### src/rtl/cfs_edge_detect_multi_if.sv
// Bundles the control inputs and status outputs of the multi-channel edge detector.
// Pure wiring, no latency of its own.
// No backpressure; every signal is a level or a single-cycle strobe.
interface cfs_edge_detect_multi_if #(
  parameter int WIDTH  = 8,
  parameter int FILT_W = 4
);
  logic [WIDTH-1:0]   data;
  logic [2*WIDTH-1:0] mode;
  logic [FILT_W-1:0]  filter_len;
  logic [WIDTH-1:0]   irq_en;
  logic [WIDTH-1:0]   clr;
  logic [WIDTH-1:0]   detected;
  logic [WIDTH-1:0]   status;
  logic [WIDTH-1:0]   overflow;
  logic               irq;

  // Register/stimulus side: drives inputs, observes results.
  modport master (
    output data, mode, filter_len, irq_en, clr,
    input  detected, status, overflow, irq
  );

  // Detector side.
  modport slave (
    input  data, mode, filter_len, irq_en, clr,
    output detected, status, overflow, irq
  );
endinterface

### src/rtl/cfs_edge_detect_multi.sv
// Per-channel synchroniser, glitch filter, edge qualifier, sticky status/overflow and irq.
// Latency: SYNC_STAGES + filter_len cycles from first sample of data to detected/status.
// No backpressure; events are never stalled, repeat events while status is set raise overflow.
module cfs_edge_detect_multi #(
  parameter int               WIDTH       = 8,
  parameter int               SYNC_STAGES = 2,   // legal range 1..4
  parameter int               FILT_W      = 4,
  parameter logic [WIDTH-1:0] RESET_VAL   = '0
) (
  input  logic                    clk,
  input  logic                    reset,
  cfs_edge_detect_multi_if.slave  ed_if
);

  if (SYNC_STAGES < 1 || SYNC_STAGES > 4) begin : g_bad_sync_stages
    $error("SYNC_STAGES must be in 1..4");
  end

  logic [WIDTH-1:0]  sync_q [SYNC_STAGES];
  logic [WIDTH-1:0]  sync_out;
  logic [WIDTH-1:0]  stab_q, stab_d;
  logic [FILT_W-1:0] cnt_q [WIDTH];
  logic [FILT_W-1:0] cnt_d [WIDTH];
  logic [WIDTH-1:0]  qual;
  logic [WIDTH-1:0]  detected_q;
  logic [WIDTH-1:0]  status_q, status_d;
  logic [WIDTH-1:0]  overflow_q, overflow_d;

  assign sync_out = sync_q[SYNC_STAGES-1];

  // Synchroniser chain: stage 0 samples the raw input, the last stage feeds the filter.
  always_ff @(posedge clk) begin
    if (reset) begin
      for (int s = 0; s < SYNC_STAGES; s++) sync_q[s] <= RESET_VAL;
    end else begin
      sync_q[0] <= ed_if.data;
      for (int s = 1; s < SYNC_STAGES; s++) sync_q[s] <= sync_q[s-1];
    end
  end

  // Glitch filter and edge qualification; >= lets a lowered filter_len release a running count.
  always_comb begin
    stab_d = stab_q;
    qual   = '0;
    for (int i = 0; i < WIDTH; i++) begin
      cnt_d[i] = '0;
      if (sync_out[i] == stab_q[i]) begin
        cnt_d[i] = '0;
      end else if (cnt_q[i] >= ed_if.filter_len) begin
        stab_d[i] = sync_out[i];
        cnt_d[i]  = '0;
        // stab keeps tracking even when the channel is disabled, so enabling it later is quiet
        case (ed_if.mode[2*i +: 2])
          2'b01:   qual[i] = sync_out[i];
          2'b10:   qual[i] = ~sync_out[i];
          2'b11:   qual[i] = 1'b1;
          default: qual[i] = 1'b0;
        endcase
      end else begin
        cnt_d[i] = cnt_q[i] + 1'b1;
      end
    end
  end

  // Sticky flags: a new event beats clr for status, clr beats a new event for overflow.
  always_comb begin
    status_d   = qual | (status_q & ~ed_if.clr);
    overflow_d = ~ed_if.clr & (overflow_q | (qual & status_q));
  end

  // Filter state, detected pulse and sticky flags.
  always_ff @(posedge clk) begin
    if (reset) begin
      stab_q     <= RESET_VAL;
      for (int i = 0; i < WIDTH; i++) cnt_q[i] <= '0;
      detected_q <= '0;
      status_q   <= '0;
      overflow_q <= '0;
    end else begin
      stab_q     <= stab_d;
      for (int i = 0; i < WIDTH; i++) cnt_q[i] <= cnt_d[i];
      detected_q <= qual;
      status_q   <= status_d;
      overflow_q <= overflow_d;
    end
  end

  assign ed_if.detected = detected_q;
  assign ed_if.status   = status_q;
  assign ed_if.overflow = overflow_q;
  // Gated by reset so the interrupt drops in the same cycle reset is applied.
  assign ed_if.irq      = ~reset & (|(status_q & ed_if.irq_en));

endmodule

### src/flat_wrapper.sv
// flat-port wrapper written by rule: the top's interface ports become plain ports
module cfs_edge_detect_multi_flat 
#(
  parameter int               WIDTH       = 8,
  parameter int               SYNC_STAGES = 2,                      
  parameter int               FILT_W      = 4,
  parameter logic [WIDTH-1:0] RESET_VAL   = '0
)
  (clk, reset, ed_if_data, ed_if_mode, ed_if_filter_len, ed_if_irq_en, ed_if_clr, ed_if_detected, ed_if_status, ed_if_overflow, ed_if_irq);
  cfs_edge_detect_multi_if #(.WIDTH(WIDTH), .FILT_W(FILT_W)) ed_if_i ();
  input  logic clk;
  input  logic reset;
  input wire logic [$bits(ed_if_i.data)-1:0] ed_if_data;
  input wire logic [$bits(ed_if_i.mode)-1:0] ed_if_mode;
  input wire logic [$bits(ed_if_i.filter_len)-1:0] ed_if_filter_len;
  input wire logic [$bits(ed_if_i.irq_en)-1:0] ed_if_irq_en;
  input wire logic [$bits(ed_if_i.clr)-1:0] ed_if_clr;
  output wire logic [$bits(ed_if_i.detected)-1:0] ed_if_detected;
  output wire logic [$bits(ed_if_i.status)-1:0] ed_if_status;
  output wire logic [$bits(ed_if_i.overflow)-1:0] ed_if_overflow;
  output wire logic [$bits(ed_if_i.irq)-1:0] ed_if_irq;
  assign ed_if_i.data = ed_if_data;
  assign ed_if_i.mode = ed_if_mode;
  assign ed_if_i.filter_len = ed_if_filter_len;
  assign ed_if_i.irq_en = ed_if_irq_en;
  assign ed_if_i.clr = ed_if_clr;
  assign ed_if_detected = ed_if_i.detected;
  assign ed_if_status = ed_if_i.status;
  assign ed_if_overflow = ed_if_i.overflow;
  assign ed_if_irq = ed_if_i.irq;
  cfs_edge_detect_multi #(.WIDTH(WIDTH), .SYNC_STAGES(SYNC_STAGES), .FILT_W(FILT_W), .RESET_VAL(RESET_VAL)) u_core (.clk(clk), .reset(reset), .ed_if(ed_if_i));
endmodule
### config.mk
export PLATFORM = ihp-sg13g2
export DESIGN_NAME = cfs_edge_detect_multi_flat
export DESIGN_NICKNAME = d
export VERILOG_FILES = /design/src/rtl/cfs_edge_detect_multi_if.sv /design/src/rtl/cfs_edge_detect_multi.sv /design/src/flat_wrapper.sv
export SDC_FILE = /design/constraint.sdc
export NUM_CORES = 1
export LEC_CHECK = 0
export BUFFER_PORTS_ARGS = -buffer_cell sg13g2_buf_2
export CAP_MARGIN = 0
export CORE_UTILIZATION = 35
export CTS_BUF_LIST = sg13g2_buf_8
export DETAILED_ROUTE_END_ITERATION = 7
export SYNTH_ARGS = -nofsm -noshare
export SYNTH_HDL_FRONTEND = slang
export SYNTH_SLANG_ARGS = --single-unit
### constraint.sdc
create_clock -name clk -period 1.35 [get_ports clk]
set_input_delay 0.135 -clock clk [delete_from_list [all_inputs] [get_ports clk]]
set_output_delay 0.135 -clock clk [all_outputs]
set_load 0.05 [all_outputs]
* After elaboration in Yosys (flattened, before gate mapping)
Memories as Yosys holds them, arrays and structs flattened.
Cells that the tools add are included.
** Word-level totals
- Register bits after elaboration :: 32
- Bits in latches :: 0
- RAM bits :: 48
- Bits in read-only memories :: 0
- Bits of input ports :: 46
- Output and inout bits :: 25
- Word-level logic and storage cells :: 158
- Memories kept :: 2
** Memories
- u_core.cnt_q :: words 8, bits a word 4, rd ports 8, clocked after Yosys merged registers in 0, write ports 8, line cfs_edge_detect_multi.sv:22 : logic [FILT_W-1:0] cnt_q [WIDTH];
- u_core.sync_q :: words 2, bits a word 8, rd ports 2, clocked after Yosys merged registers in 0, write ports 2, line cfs_edge_detect_multi.sv:19 : logic [WIDTH-1:0] sync_q [SYNC_STAGES];
** Operators by class
- $add $sub $neg :: 8
- $mul :: 0
- Div/mod/pow operators :: 0
- Order comparisons :: 8
- Equality and inequality tests :: 32
- Shifts and indexed selects :: 0
- Mux-type cells :: 53
- Bitwise gates (word level) :: 35
- Reductions and logical operators :: 9
** Operators with widths (count)
- $mux 4 :: 24
- $add 4x1->4 const B :: 8
- $and 8x8->8 :: 4
- $eq 2x2->1 const B :: 16
- $ge 4x4->1 :: 8
- $pmux 1 s3 :: 8
- $mux 1 :: 19
- $not 1->1 :: 17
- $eq 2x1->1 const B :: 8
- $mux 8 :: 2
- $or 8x8->8 :: 2
- $reduce_and 2->1 :: 8
- $or 1x1->1 :: 10
- $eq 1x1->1 :: 8
- $not 8->8 :: 1
- $reduce_or 8->1 :: 1
- $and 1x1->1 :: 1

* Longest topological paths before layout
Gate-level depths: netlist of the first run.
- Depth in word-level cells :: 7
- Mapped depth :: 7

* Worst setup path before layout of the first run
OpenSTA, ideal clock, no wires.
- Path kind :: input port to output port
- Start point :: in reset
- End point :: out ed_if_irq
- Arrival :: 955 ps
- Data required time :: 1215 ps
- Path slack :: 260 ps
- Cell stages on the path :: 5
- Buffers on the path :: 4
- Cells stage by stage :: buf_2 > buf_2 > buf_1 > buf_1 > nor2b_1
** Between the ends
- Word-level cells in the longest chain between the ends :: 2
** Ends and longest elaborated chain
- from (decl) :: line flat_wrapper.sv:12 : input logic reset;
- $not 1->1 :: line cfs_edge_detect_multi.sv:92 : assign ed_if.irq = ~reset & (|(status_q & ed_if.irq_en));
- $and 1x1->1 :: line cfs_edge_detect_multi.sv:92
- to (decl) :: line flat_wrapper.sv:21 : output wire logic [$bits(ed_if_i.irq)-1:0] ed_if_irq;
No other way between the ends.

* Worst setup path in the final report of the first run
- Start point :: reg u_core.status_q[4], in the netlist u_core.ed_if.status[4]
- End point :: out ed_if_irq
** Between the ends
- Word-level cells in the longest chain between the ends :: 3
** Ends and longest elaborated chain
- from (decl) :: line cfs_edge_detect_multi.sv:26 : logic [WIDTH-1:0] status_q, status_d;
- from (signal assigned) :: line cfs_edge_detect_multi.sv:83 : status_q <= status_d;
- $and 8x8->8 :: line cfs_edge_detect_multi.sv:92
- $reduce_or 8->1 :: line cfs_edge_detect_multi.sv:92
- $and 1x1->1 :: line cfs_edge_detect_multi.sv:92
No other way between the ends.

==> key figures, run 1 <==
Timing
  – Setup_tns: 0 ns
  – Min Tclk post-route: about 1.2 ns
  – Rel. slew slack: 89.97%
  – Setup Skew: about 0.0046 ns
  – Least-Margin Pin Slew: between 0.2 and 0.3 ns
  – Max-fanout violation count: 1
  – RSZ-0062 raised after global routing: false
  – F_max: approximately 0.86 GHz
  – Setup Viol. Count Final: 0
  – Worst setup margin: approximately 0.19 ns
  – Fin. max-slew vios: 0
  – Final period utilization: 85.83%
  – Final Hold Vio Count: 0

Place
  – RD Place Congestion: between 0.4 and 0.5
  – Dpl hpwl: roughly 9900 um
  – Port Buffers: 70
  – Pre-CTS worst setup slack: 0.1472 ns
  – Placed cell areas: approximately 8300 um2

Yosys
  – Count leader, synth: dfrbpq_1
  – Yosys warns: 1
  – Seq cells post-synth: 80
  – Post-synth top area share: 54.95%
  – Syn Inst Count: around 420
  – Synth cell count leaders: dfrbpq_1, nor2_1, nor2b_1, o21ai_1, nand2_1
  – Predominant post-synthesis flop cell: dfrbpq_1
  – Sequential area share after synthesis: 54.95%
  – Mapped cell area: 7132 um2
  – Avg Inst Size Synth: 16.94 um2
  – Synth unique cells: 28
  – Ranking of synthesized cells by area: dfrbpq_1, nor2b_1, nor2_1, o21ai_1, xnor2_1
  – Synth area leader: dfrbpq_1

Setup path
  – WS Path Type: reg2out
  – R2R Setup Slk: a little under 0.3 ns
  – Critical R2R Launch: u_core.cnt_q[0][8]$_SDFF_PP0_
  – Reg2reg end: u_core.cnt_q[0][9]$_SDFF_PP0_
  – Cells on worst reg2reg path: 5
  – CP Data Arrival Time: around 1.0 ns
  – Critical Path RT: around 1.2 ns
  – Setup crit end kind: output port
  – Critical path fanouts, max: 3
  – Critical Path Source Type: flop

Power
  – Internal power: 4.251 mW
  – Sequential power share: around 66%
  – Maximum vdd ir drop: approximately 11 mV
  – Pwr Density: approximately 570 nW/um2
  – Sw frac: approximately 15%
  – Static leakage: between 700 and 800 nW
  – Sw power: about 720 uW
  – Comb pwr share: 4.2%
  – Clock network power share: approximately 30%

Min path
  – Worst-case hold path end point: u_core.sync_q[0][4]$_SDFF_PP0_
  – Hold Crit Start: ed_if_data[4]
  – Worst hold stages: 2
  – Worst hold path type: in2reg

Floorplan
  – Core Area: 19870 um2
  – Chip height: approximately 180 um
  – Initial Util: between 30 and 40%
  – Ports: 71
  – Die area: between 30000 and 40000 um2
  – Die Width: 177.8 um
  – Num rows: 37
  – Num tapcells: 0

Run status
  – Failing checks: max-fanout violations
  – Status: finished with violations

Flow run
  – Max-cap violations: 0

GRT
  – Largest net degree at the start of global routing: 17
  – First-pass GRT wire length: just under 20000 um
  – Overflow after GRT: 0
  – Initial antenna violation count: 0
  – Vias in the first global route: roughly 3200
  – Gr usage total: under 10%

Clock tree
  – CTS Hold Buffers Added: 0
  – Longest Clk Path Bufs: 2
  – Worst skew pair latency: 0.22 ns
  – H-tree depth: 4
  – CTS Root Cell: buf_8
  – Post-CTS setup repair buffer count: 0
  – Sink Count: 80
  – Worst-path clk slew: approximately 0.03 ns
  – PostCTS Resize Cnt: 0
  – Total CTS buffers: 17
  – CTS tree: done

Route
  – Drt first pass iters: 4
  – Initial DRC count: 122
  – Vias/cell: between 5 and 6
  – Antenna Nets Post-Route: 0
  – Vias: just over 3000
  – Drt wl/cell: roughly 21 um
  – Post-Route WL: ~12000 um
  – Drc violations: 0

Finish
  – Total of fill cells in the finished design: between 1000 and 1500
  – Final Instance Area: about 8700 um2
  – Number of antenna diodes: 0
  – Nets: roughly 640
  – Share of cells above drive strength 1: between 15 and 20%
  – Area grow syn2layout: 22.13%
  – Final core occ: between 40% and 50%
[worst max path at each step]
stage / from / end / slack, ns / cells past startpoint
CTS: u_core.ed_if.status[4]$_SDFF_PP0_ / ed_if_irq / 0.15 / 4
global route: u_core.ed_if.status[4]$_SDFF_PP0_ / ed_if_irq / 0.08 / 4
finish: u_core.ed_if.status[4]$_SDFF_PP0_ / ed_if_irq / 0.19 / 4
detailed placement: ed_if_filter_len[1] / u_core.cnt_q[0][13]$_SDFF_PP0_ / 0.15 / 7
global placement: ed_if_filter_len[2] / u_core.cnt_q[0][29]$_SDFF_PP0_ / 0.17 / 8
floorplan: reset / ed_if_irq / 0.26 / 5
[logic make-up after synthesis]
family	synth area share, %
compound gates	11.26
simple gates	25.16
buf+inv	3.791
xor+xnor	4.478
mux	0.2544
other cells	0.1018
flops	54.95
[cell usage in the layout, fill, tap and decap left out, types with 6 or more instances in the layout]
cell type,instances
dfrbpq_1,80
tiehi,80
buf_2,74
nor2_1,62
nor2b_1,50
o21ai_1,32
nand2_1,27
or2_1,22
nand3_1,21
inv_1,20
buf_8,17
xnor2_1,16
a22oi_1,13
buf_1,13
a21oi_1,11
a221oi_1,10
nand2b_1,10
a21o_1,10
and2_1,7
nor2b_2,6
xor2_1,6
[worst max-delay path: stages, from the launching register on]
cell	delay (ns)
dfrbpq_1	0.21
a22oi_1	0.20
nand4_1	0.15
nor2b_1	0.09
buf_2	0.14
[metal layers]
layer / part of all wire (%) / track usage, % / routed length, um
Metal2: 56 / 13.41 / 7012
Metal3: 43 / 8.916 / 5397
Metal4: 0.69 / 0 / 86
Metal5: 0 / 0 / 0
[stage by stage]
stage | hold slack, ns | cells | total power, mW
final | 0.06533 | 595 | 4.975
after global routing | 0.04591 | 595 | 5.145
after CTS | 0.04759 | 595 | 5.024
after detailed placement | 0.2478 | 578 | 3.492
after global placement | 0.2482 | 578 | 3.489
after floorplan | 0.2167 | 500 | 3.420
[power groups by stage]
| stage | clock network (mW) | registers, mW | logic [mW] |
|---|---|---|---|
| 2_1_floorplan | 0 | 3.28 | 0.135 |
| 3_3_place_gp | 0 | 3.29 | 0.203 |
| 3_5_place_dp | 0 | 3.29 | 0.206 |
| 4_1_cts | 1.56 | 3.26 | 0.207 |
| 5_1_grt | 1.65 | 3.26 | 0.234 |
| 6_report | 1.51 | 3.26 | 0.207 |
[sequential cells by signal, summed over array words and instances, names as in the netlist]
register               count
u_core.cnt_q              32
u_core.ed_if.overflow      8
u_core.ed_if.status        8
u_core.sync_q             16
u_core.ed_if.detected      8
u_core.stab_q              8
[cell type report]
class / instances / area (um2) / share of cell area [%]
sequential: 80 / 3919 / 44.99
multi-input combinational: 311 / 2936 / 33.70
timing repair buffer: 87 / 765.7 / 8.790
tie: 80 / 580.6 / 6.665
clock buffer: 17 / 401.0 / 4.603
inverter: 20 / 108.9 / 1.250
No activity file was read; power rests on OpenSTA's default activity.
==> inputs of run 2 (changes only) <==
Settings changed: ABC_CLOCK_PERIOD_IN_PS from default to 1350, CORE_UTILIZATION 35 to 55, PLACE_DENSITY from default to 0.8.
==> key figures, run 2 (same netlist as run 1, synthesis figures left out) <==
Timing
  – Final Hold Vio Count: 0 (unchanged)
  – Min Tclk post-route: 1.102 ns (-0.05628 ns)
  – Fin. max-slew vios: 0 (unchanged)
  – Rel. slew slack: 90.73% (+0.76 points)
  – Worst setup margin: 0.2476 ns (+0.05628 ns)
  – Least-Margin Pin Slew: 0.2326 ns (-0.01897 ns)
  – Setup Skew: 0.002791 ns (-0.001847 ns)
  – Final period utilization: 81.66% (-4.2 points)
  – F_max: 0.9071 GHz (+5.1%)
  – Max-fanout violation count: 1 (unchanged)
  – RSZ-0062 raised after global routing: false
  – Setup_tns: 0 ns (unchanged)
  – Setup Viol. Count Final: 0 (unchanged)

GRT
  – First-pass GRT wire length: 19090 um (-2.4%)
  – Overflow after GRT: 0 (unchanged)
  – Largest net degree at the start of global routing: 17 (unchanged)
  – Initial antenna violation count: 0 (unchanged)
  – Gr usage total: 7.627% (+2.2 points)
  – Vias in the first global route: 3132 (-1.9%)

Clock tree
  – CTS Hold Buffers Added: 0 (unchanged)
  – CTS Root Cell: buf_8
  – Longest Clk Path Bufs: 2 (unchanged)
  – CTS tree: done
  – PostCTS Resize Cnt: 0 (unchanged)
  – Worst skew pair latency: 0.22 ns (about the same)
  – Post-CTS setup repair buffer count: 0 (unchanged)
  – Worst-path clk slew: 0.03 ns (about the same)
  – Sink Count: 80 (unchanged)
  – Total CTS buffers: 17 (unchanged)
  – H-tree depth: 4 (unchanged)

Power
  – Sequential power share: 65.8% (+0.3 points)
  – Sw power: 699.1 uW (-3.3%)
  – Comb pwr share: 4.1% (about the same)
  – Internal power: 4.249 mW (about the same)
  – Sw frac: 14.13% (-0.41 points)
  – Static leakage: 273.1 nW (-63%)
  – Maximum vdd ir drop: 24.61 mV (+130%)
  – Overall Power: 4.949 mW (-0.53%)
  – Pwr Density: 569.4 nW/um2 (-0.30%)
  – Clock network power share: 30.1% (-0.3 points)

Place
  – Placed cell areas: 8290 um2 (-0.24%)
  – Port Buffers: 70 (unchanged)
  – Dpl hpwl: 9635 um (-2.9%)
  – Pre-CTS worst setup slack: 0.1018 ns (-0.04542 ns)
  – RD Place Congestion: 0.5225 (+6.7%)

Finish
  – Largest registers: u_core.cnt_q: 32 flops, u_core.sync_q: 16 flops
  – Number of antenna diodes: 0 (unchanged)
  – Final core occ: 69.99% (+26 points)
  – Total of fill cells in the finished design: 601 (-51%)
  – Area grow syn2layout: 21.85%
  – Most frequent cells in the layout: dfrbpq_1, tiehi, buf_2
  – Final Instance Area: 8691 um2 (-0.23%)
  – Share of cells above drive strength 1: 16.02% (-0.45 points)
  – Nets: 641 (-0.31%)
  – Biggest register: u_core.cnt_q
  – Max FFs per register: 32 (unchanged)

Min path
  – Worst hold path type: in2reg
  – Hold Crit Start: ed_if_data[0]

Setup path
  – Critical path fanouts, max: 3 (unchanged)
  – Crit-path cells: a22oi_1, nand4_1, nor2b_1, buf_2
  – R2R Setup Slk: 0.25 ns (-0.04 ns)
  – WS Path Type: reg2out
  – Critical path origin: u_core.ed_if.status[5]$_SDFF_PP0_
  – Crit path max-delay cell type: dfrbpq_1
  – CP Data Arrival Time: 0.97 ns (-0.05 ns)
  – Critical Path Source Type: flop
  – Worst path max stage delay: 0.20 ns (about the same)
  – Critical R2R Launch: u_core.cnt_q[0][16]$_SDFF_PP0_
  – Critical Path RT: 1.22 ns (about the same)
  – Setup crit end kind: output port

Route
  – Vias/cell: 5.255 (+2.3%)
  – Initial DRC count: 148 (+21%)
  – Vias: 3116 (+2.0%)
  – Post-Route WL: 11780 um (-5.8%)
  – Drt wl/cell: 19.86 um (-5.4%)
  – Drc violations: 0 (unchanged)
  – Antenna Nets Post-Route: 0 (unchanged)
  – Drt first pass iters: 4 (unchanged)

Floorplan
  – Num tapcells: 0 (unchanged)
  – Core Area: 12420 um2 (-38%)
  – Initial Util: 57.44% (+22 points)
  – Chip height: 148.9 um (-16%)
  – Die area: 22160 um2 (-30%)
  – Ports: 71 (unchanged)
  – Die Width: 148.9 um (-16%)
  – Num rows: 29 (-22%)

Run status
  – Failing checks: max-fanout violations
  – Status: finished with violations

Flow run
  – Max-cap violations: 0 (unchanged)
run 2: area by class of cell:
type	count	area, um2	area share (%)
repair buffers	85	745.7	8.580
flip-flops and latches	80	3919	45.09
tie cells	80	580.6	6.681
inverters	20	108.9	1.253
multi-input cells	311	2936	33.78
clock buffers	17	401.0	4.614
run 2: worst paths after layout:
| check | to | cells after the start |
|---|---|---|
| worst max-delay path | ed_if_irq | 4 |
| worst max register to register | u_core.cnt_q[0][19]$_SDFF_PP0_ | 5 |
| worst min-delay path | u_core.sync_q[0][0]$_SDFF_PP0_ | 2 |
| worst min register to register | u_core.sync_q[0][8]$_SDFF_PP0_ | 1 |
run 2: power groups by stage:
stage / Sequential [mW] / Clock (mW) / Combinational, mW
5_1_grt: 3.26 / 1.63 / 0.228
2_1_floorplan: 3.28 / 0 / 0.135
6_report: 3.26 / 1.49 / 0.201
3_5_place_dp: 3.29 / 0 / 0.198
3_3_place_gp: 3.28 / 0 / 0.194
4_1_cts: 3.26 / 1.53 / 0.199
run 2: stage by stage:
step,hold slack (ns),std cells
after floorplan,0.2167,500
after global placement,0.2479,576
after detailed placement,0.2510,576
after CTS,0.04639,593
after global routing,0.03556,593
final,0.06040,593
run 2: routing by layer:
| layer | GRT usage (%) | wire (um) |
|---|---|---|
| Metal5 | 0 | 0 |
| Metal4 | 0 | 206 |
| Metal3 | 11.24 | 4838 |
| Metal2 | 20.33 | 6731 |
run 2: critical path: cells and delay by family (launching register included):
| kind | cells | cell delay, ns |
|---|---|---|
| and+or+nand+nor | 2 | 0.25 |
| buffers and inverters | 1 | 0.14 |
| DFF | 1 | 0.20 |
| AOI/OAI and AO/OA | 1 | 0.16 |
==> inputs of run 3 (changes only) <==
Settings changed: ABC_AREA from default to 1, ABC_CLOCK_PERIOD_IN_PS 1350 to 950, CORE_UTILIZATION 55 to 53.
Clock period 1.35 ns to 0.95 ns, I/O delays scaled along.
==> key figures, run 3 <==
Floorplan
  – Chip height: 155.1 um (+4.2%)
  – Core Area: 14010 um2 (+13%)
  – Num tapcells: 0 (unchanged)
  – Num rows: 31 (+6.9%)
  – Die Width: 155.1 um (+4.2%)
  – Ports: 71 (unchanged)
  – Die area: 24060 um2 (+8.6%)
  – Initial Util: 54.59% (-2.8 points)

Timing
  – Setup Viol. Count Final: 1 (+1)
  – Final Hold Vio Count: 0 (unchanged)
  – RSZ-0062 raised after global routing: true
  – F_max: about 1.0 GHz
  – Least-Margin Pin Slew: 0.1832 ns (-0.04937 ns)
  – Setup Skew: 0.003778 ns (+0.0009865 ns)
  – Hold Slack: 0.02122 ns (-0.03918 ns)
  – Fin. max-slew vios: 0 (unchanged)
  – Min Tclk post-route: a little under 1 ns
  – Rel. slew slack: 92.69% (+2.0 points)
  – Worst setup margin: -0.04417 ns (-0.2918 ns)
  – Setup_tns: -0.04417 ns (-0.04417 ns)
  – Max-fanout violation count: 1 (unchanged)
  – Final period utilization: 104.6%

Setup path
  – CP Data Arrival Time: 0.90 ns (-0.07 ns)
  – Critical Path Source Type: flop
  – Crit path max-delay cell type: dfrbpq_2
  – Critical path fanouts, max: 3 (unchanged)
  – WS Path Type: reg2out
  – Crit-path cells: nand2_1, o21ai_1, a221oi_1, a21oi_2, buf_8
  – Setup crit end kind: output port
  – Worst path max stage delay: 0.19 ns (about the same)
  – Critical Path RT: 0.85 ns (-0.37 ns)

Clock tree
  – CTS Root Cell: buf_8
  – CTS tree: done
  – H-tree depth: 4 (unchanged)
  – Longest Clk Path Bufs: 2 (unchanged)
  – Worst-path clk slew: 0.03 ns (about the same)
  – Sink Count: 80 (unchanged)
  – Worst skew pair latency: 0.22 ns (about the same)
  – Total CTS buffers: 17 (unchanged)

Yosys
  – Avg Inst Size Synth: 15.20 um2 (-10%)
  – Mapped cell area: 7646 um2 (+7.2%)
  – Sequential area share after synthesis: 51.26% (-3.7 points)
  – Synth unique cells: 25 (-11%)
  – Predominant post-synthesis flop cell: dfrbpq_1
  – Count leader, synth: nand2_1
  – Synth cell count leaders: nand2_1, dfrbpq_1, nor2_1, inv_1, nor2b_1
  – Post-synth top area share: 51.26% (-3.7 points)
  – Syn Inst Count: 503 (+19%)
  – Synth area leader: dfrbpq_1
  – Ranking of synthesized cells by area: dfrbpq_1, nand2_1, nor2_1, inv_1, nor2b_1
  – Yosys warns: 1 (unchanged)
  – Seq cells post-synth: 80 (unchanged)

Place
  – Port Buffers: 70 (unchanged)
  – Pre-CTS worst setup slack: -0.08600 ns (-0.1878 ns)
  – Placed cell areas: 8784 um2 (+6.0%)
  – # placed instances: 659 (+14%)
  – RD Place Congestion: 0.5422 (+3.8%)
  – Dpl hpwl: 10750 um (+12%)

GRT
  – Initial antenna violation count: 0 (unchanged)
  – Largest net degree at the start of global routing: 17 (unchanged)
  – Vias in the first global route: 3353 (+7.1%)
  – Gr usage total: 7.735% (+0.11 points)
  – Overflow after GRT: 0 (unchanged)
  – First-pass GRT wire length: 21040 um (+10%)

Route
  – Drt first pass iters: 4 (unchanged)
  – Initial DRC count: 144 (-2.7%)
  – Antenna Nets Post-Route: 0 (unchanged)
  – Post-Route WL: 13400 um (+14%)
  – Vias: 3388 (+8.7%)
  – Drc violations: 0 (unchanged)
  – Vias/cell: 4.924 (-6.3%)
  – Drt wl/cell: 19.48 um (-1.9%)

Power
  – Overall Power: 7.204 mW (+46%)
  – Static leakage: 338.2 nW (+24%)
  – Maximum vdd ir drop: 13.82 mV (-44%)
  – Pwr Density: 767.6 nW/um2 (+35%)

Finish
  – Final core occ: 67.00% (-3.0 points)
  – Nets: 736 (+15%)
  – Share of cells above drive strength 1: 20.35% (+4.3 points)
  – Total of fill cells in the finished design: 705 (+17%)
  – Final Non-Filler Cells: 688 (+16%)
  – Final Instance Area: 9384 um2 (+8.0%)
  – Most frequent cells in the layout: nand2_1, tiehi, buf_2
  – Number of antenna diodes: 0 (unchanged)
  – Biggest register: u_core.cnt_q
  – Max FFs per register: 32 (unchanged)
  – Commonest non-fill, non-tap cell in the layout: nand2_1
  – Area grow syn2layout: 22.73%
  – Largest registers: u_core.cnt_q: 32 flops, u_core.sync_q: 16 flops

Min path
  – Worst hold path type: in2reg

Run status
  – Status: finished with violations
  – Failing checks: max-fanout violations, negative setup slack

Flow run
  – Max-cap violations: 0 (unchanged)
[run 3: changes by cell type in the layout (fill, tap and decap cells not counted), moves of 11 or more]
cell,before,now
a21oi_1,11,0
a22oi_1,13,0
dfrbpq_1,80,66
dfrbpq_2,0,14
inv_1,20,65
nand2_1,27,114
nand2_2,0,13
nand3b_1,0,15
nor2b_1,50,30
nor3_1,2,14
o21ai_1,32,9
or2_1,22,0
xor2_1,6,17
[run 3: logic make-up (layout without fill, tap and decap cells)]
kind of cell	Yosys count	count (layout)	share of synthesized area (%)
and+or+nand+nor	287	287	30.26
buffers and inverters	81	187	8.851
AOI/OAI and AO/OA	20	20	3.085
xor gates and xnor gates	34	34	6.455
other	1	80	0.09492
DFF	80	80	51.26
[run 3: worst paths after layout]
kind,startpoint,slack [ns],end,cells past startpoint
hold / removal,ed_if_data[6],0.02,u_core.sync_q[0][6]$_SDFF_PP0_,2
setup / recovery,u_core.ed_if.status[5]$_SDFF_PP0_,-0.04,ed_if_irq,5
setup reg to reg,u_core.cnt_q[0][20]$_SDFF_PP0_,0.03,u_core.cnt_q[0][21]$_SDFF_PP0_,8
hold reg to reg,u_core.sync_q[0][5]$_SDFF_PP0_,0.26,u_core.sync_q[0][13]$_SDFF_PP0_,1
[run 3: layout make-up]
| type | count | area, um2 | share of cell area, % |
|---|---|---|---|
| Clock buffer | 17 | 401.0 | 4.273 |
| Inverter | 69 | 382.8 | 4.080 |
| Multi-Input combinational cell | 341 | 3092 | 32.95 |
| Sequential cell | 80 | 3945 | 42.03 |
| Tie cell | 80 | 580.6 | 6.187 |
| Timing Repair Buffer | 101 | 983.4 | 10.48 |
[run 3: power breakdown]
part | internal (mW) | switching [mW]
sequential | 4.64 | 0.0296
combinational | 0.187 | 0.220
clock | 1.30 | 0.826
[run 3: worst max-delay path, delay by kind of cell, from the launching register on]
kind / cells / cell delay, ns
AOI/OAI and AO/OA: 3 / 0.34
and+or+nand+nor: 1 / 0.04
DFF: 1 / 0.19
buffers and inverters: 1 / 0.11
[run 3: metal layers]
metal | wire [um] | part of all wire (%) | global-route usage, % | vias up
Metal5 | 0 | 0 | 0 | -
Metal4 | 336 | 2.5 | 0 | 0
Metal2 | 7935 | 59 | 21.18 | 1444
Metal1 | - | - | - | 1884
Metal3 | 5130 | 38 | 10.97 | 60
[run 3: what timing repair did]
| action | 4_1_cts | 5_1_grt |
|---|---|---|
| gates cloned | 0 | 0 |
| endpoints found under the setup margin | 1 | 28 |
| setup buffers | 2 | 9 |
| hold endpoints to repair | 0 | 1 |
| gates resized for setup | 3 | 27 |
| hold buffers | 0 | 1 |
| pin swaps | 3 | 8 |
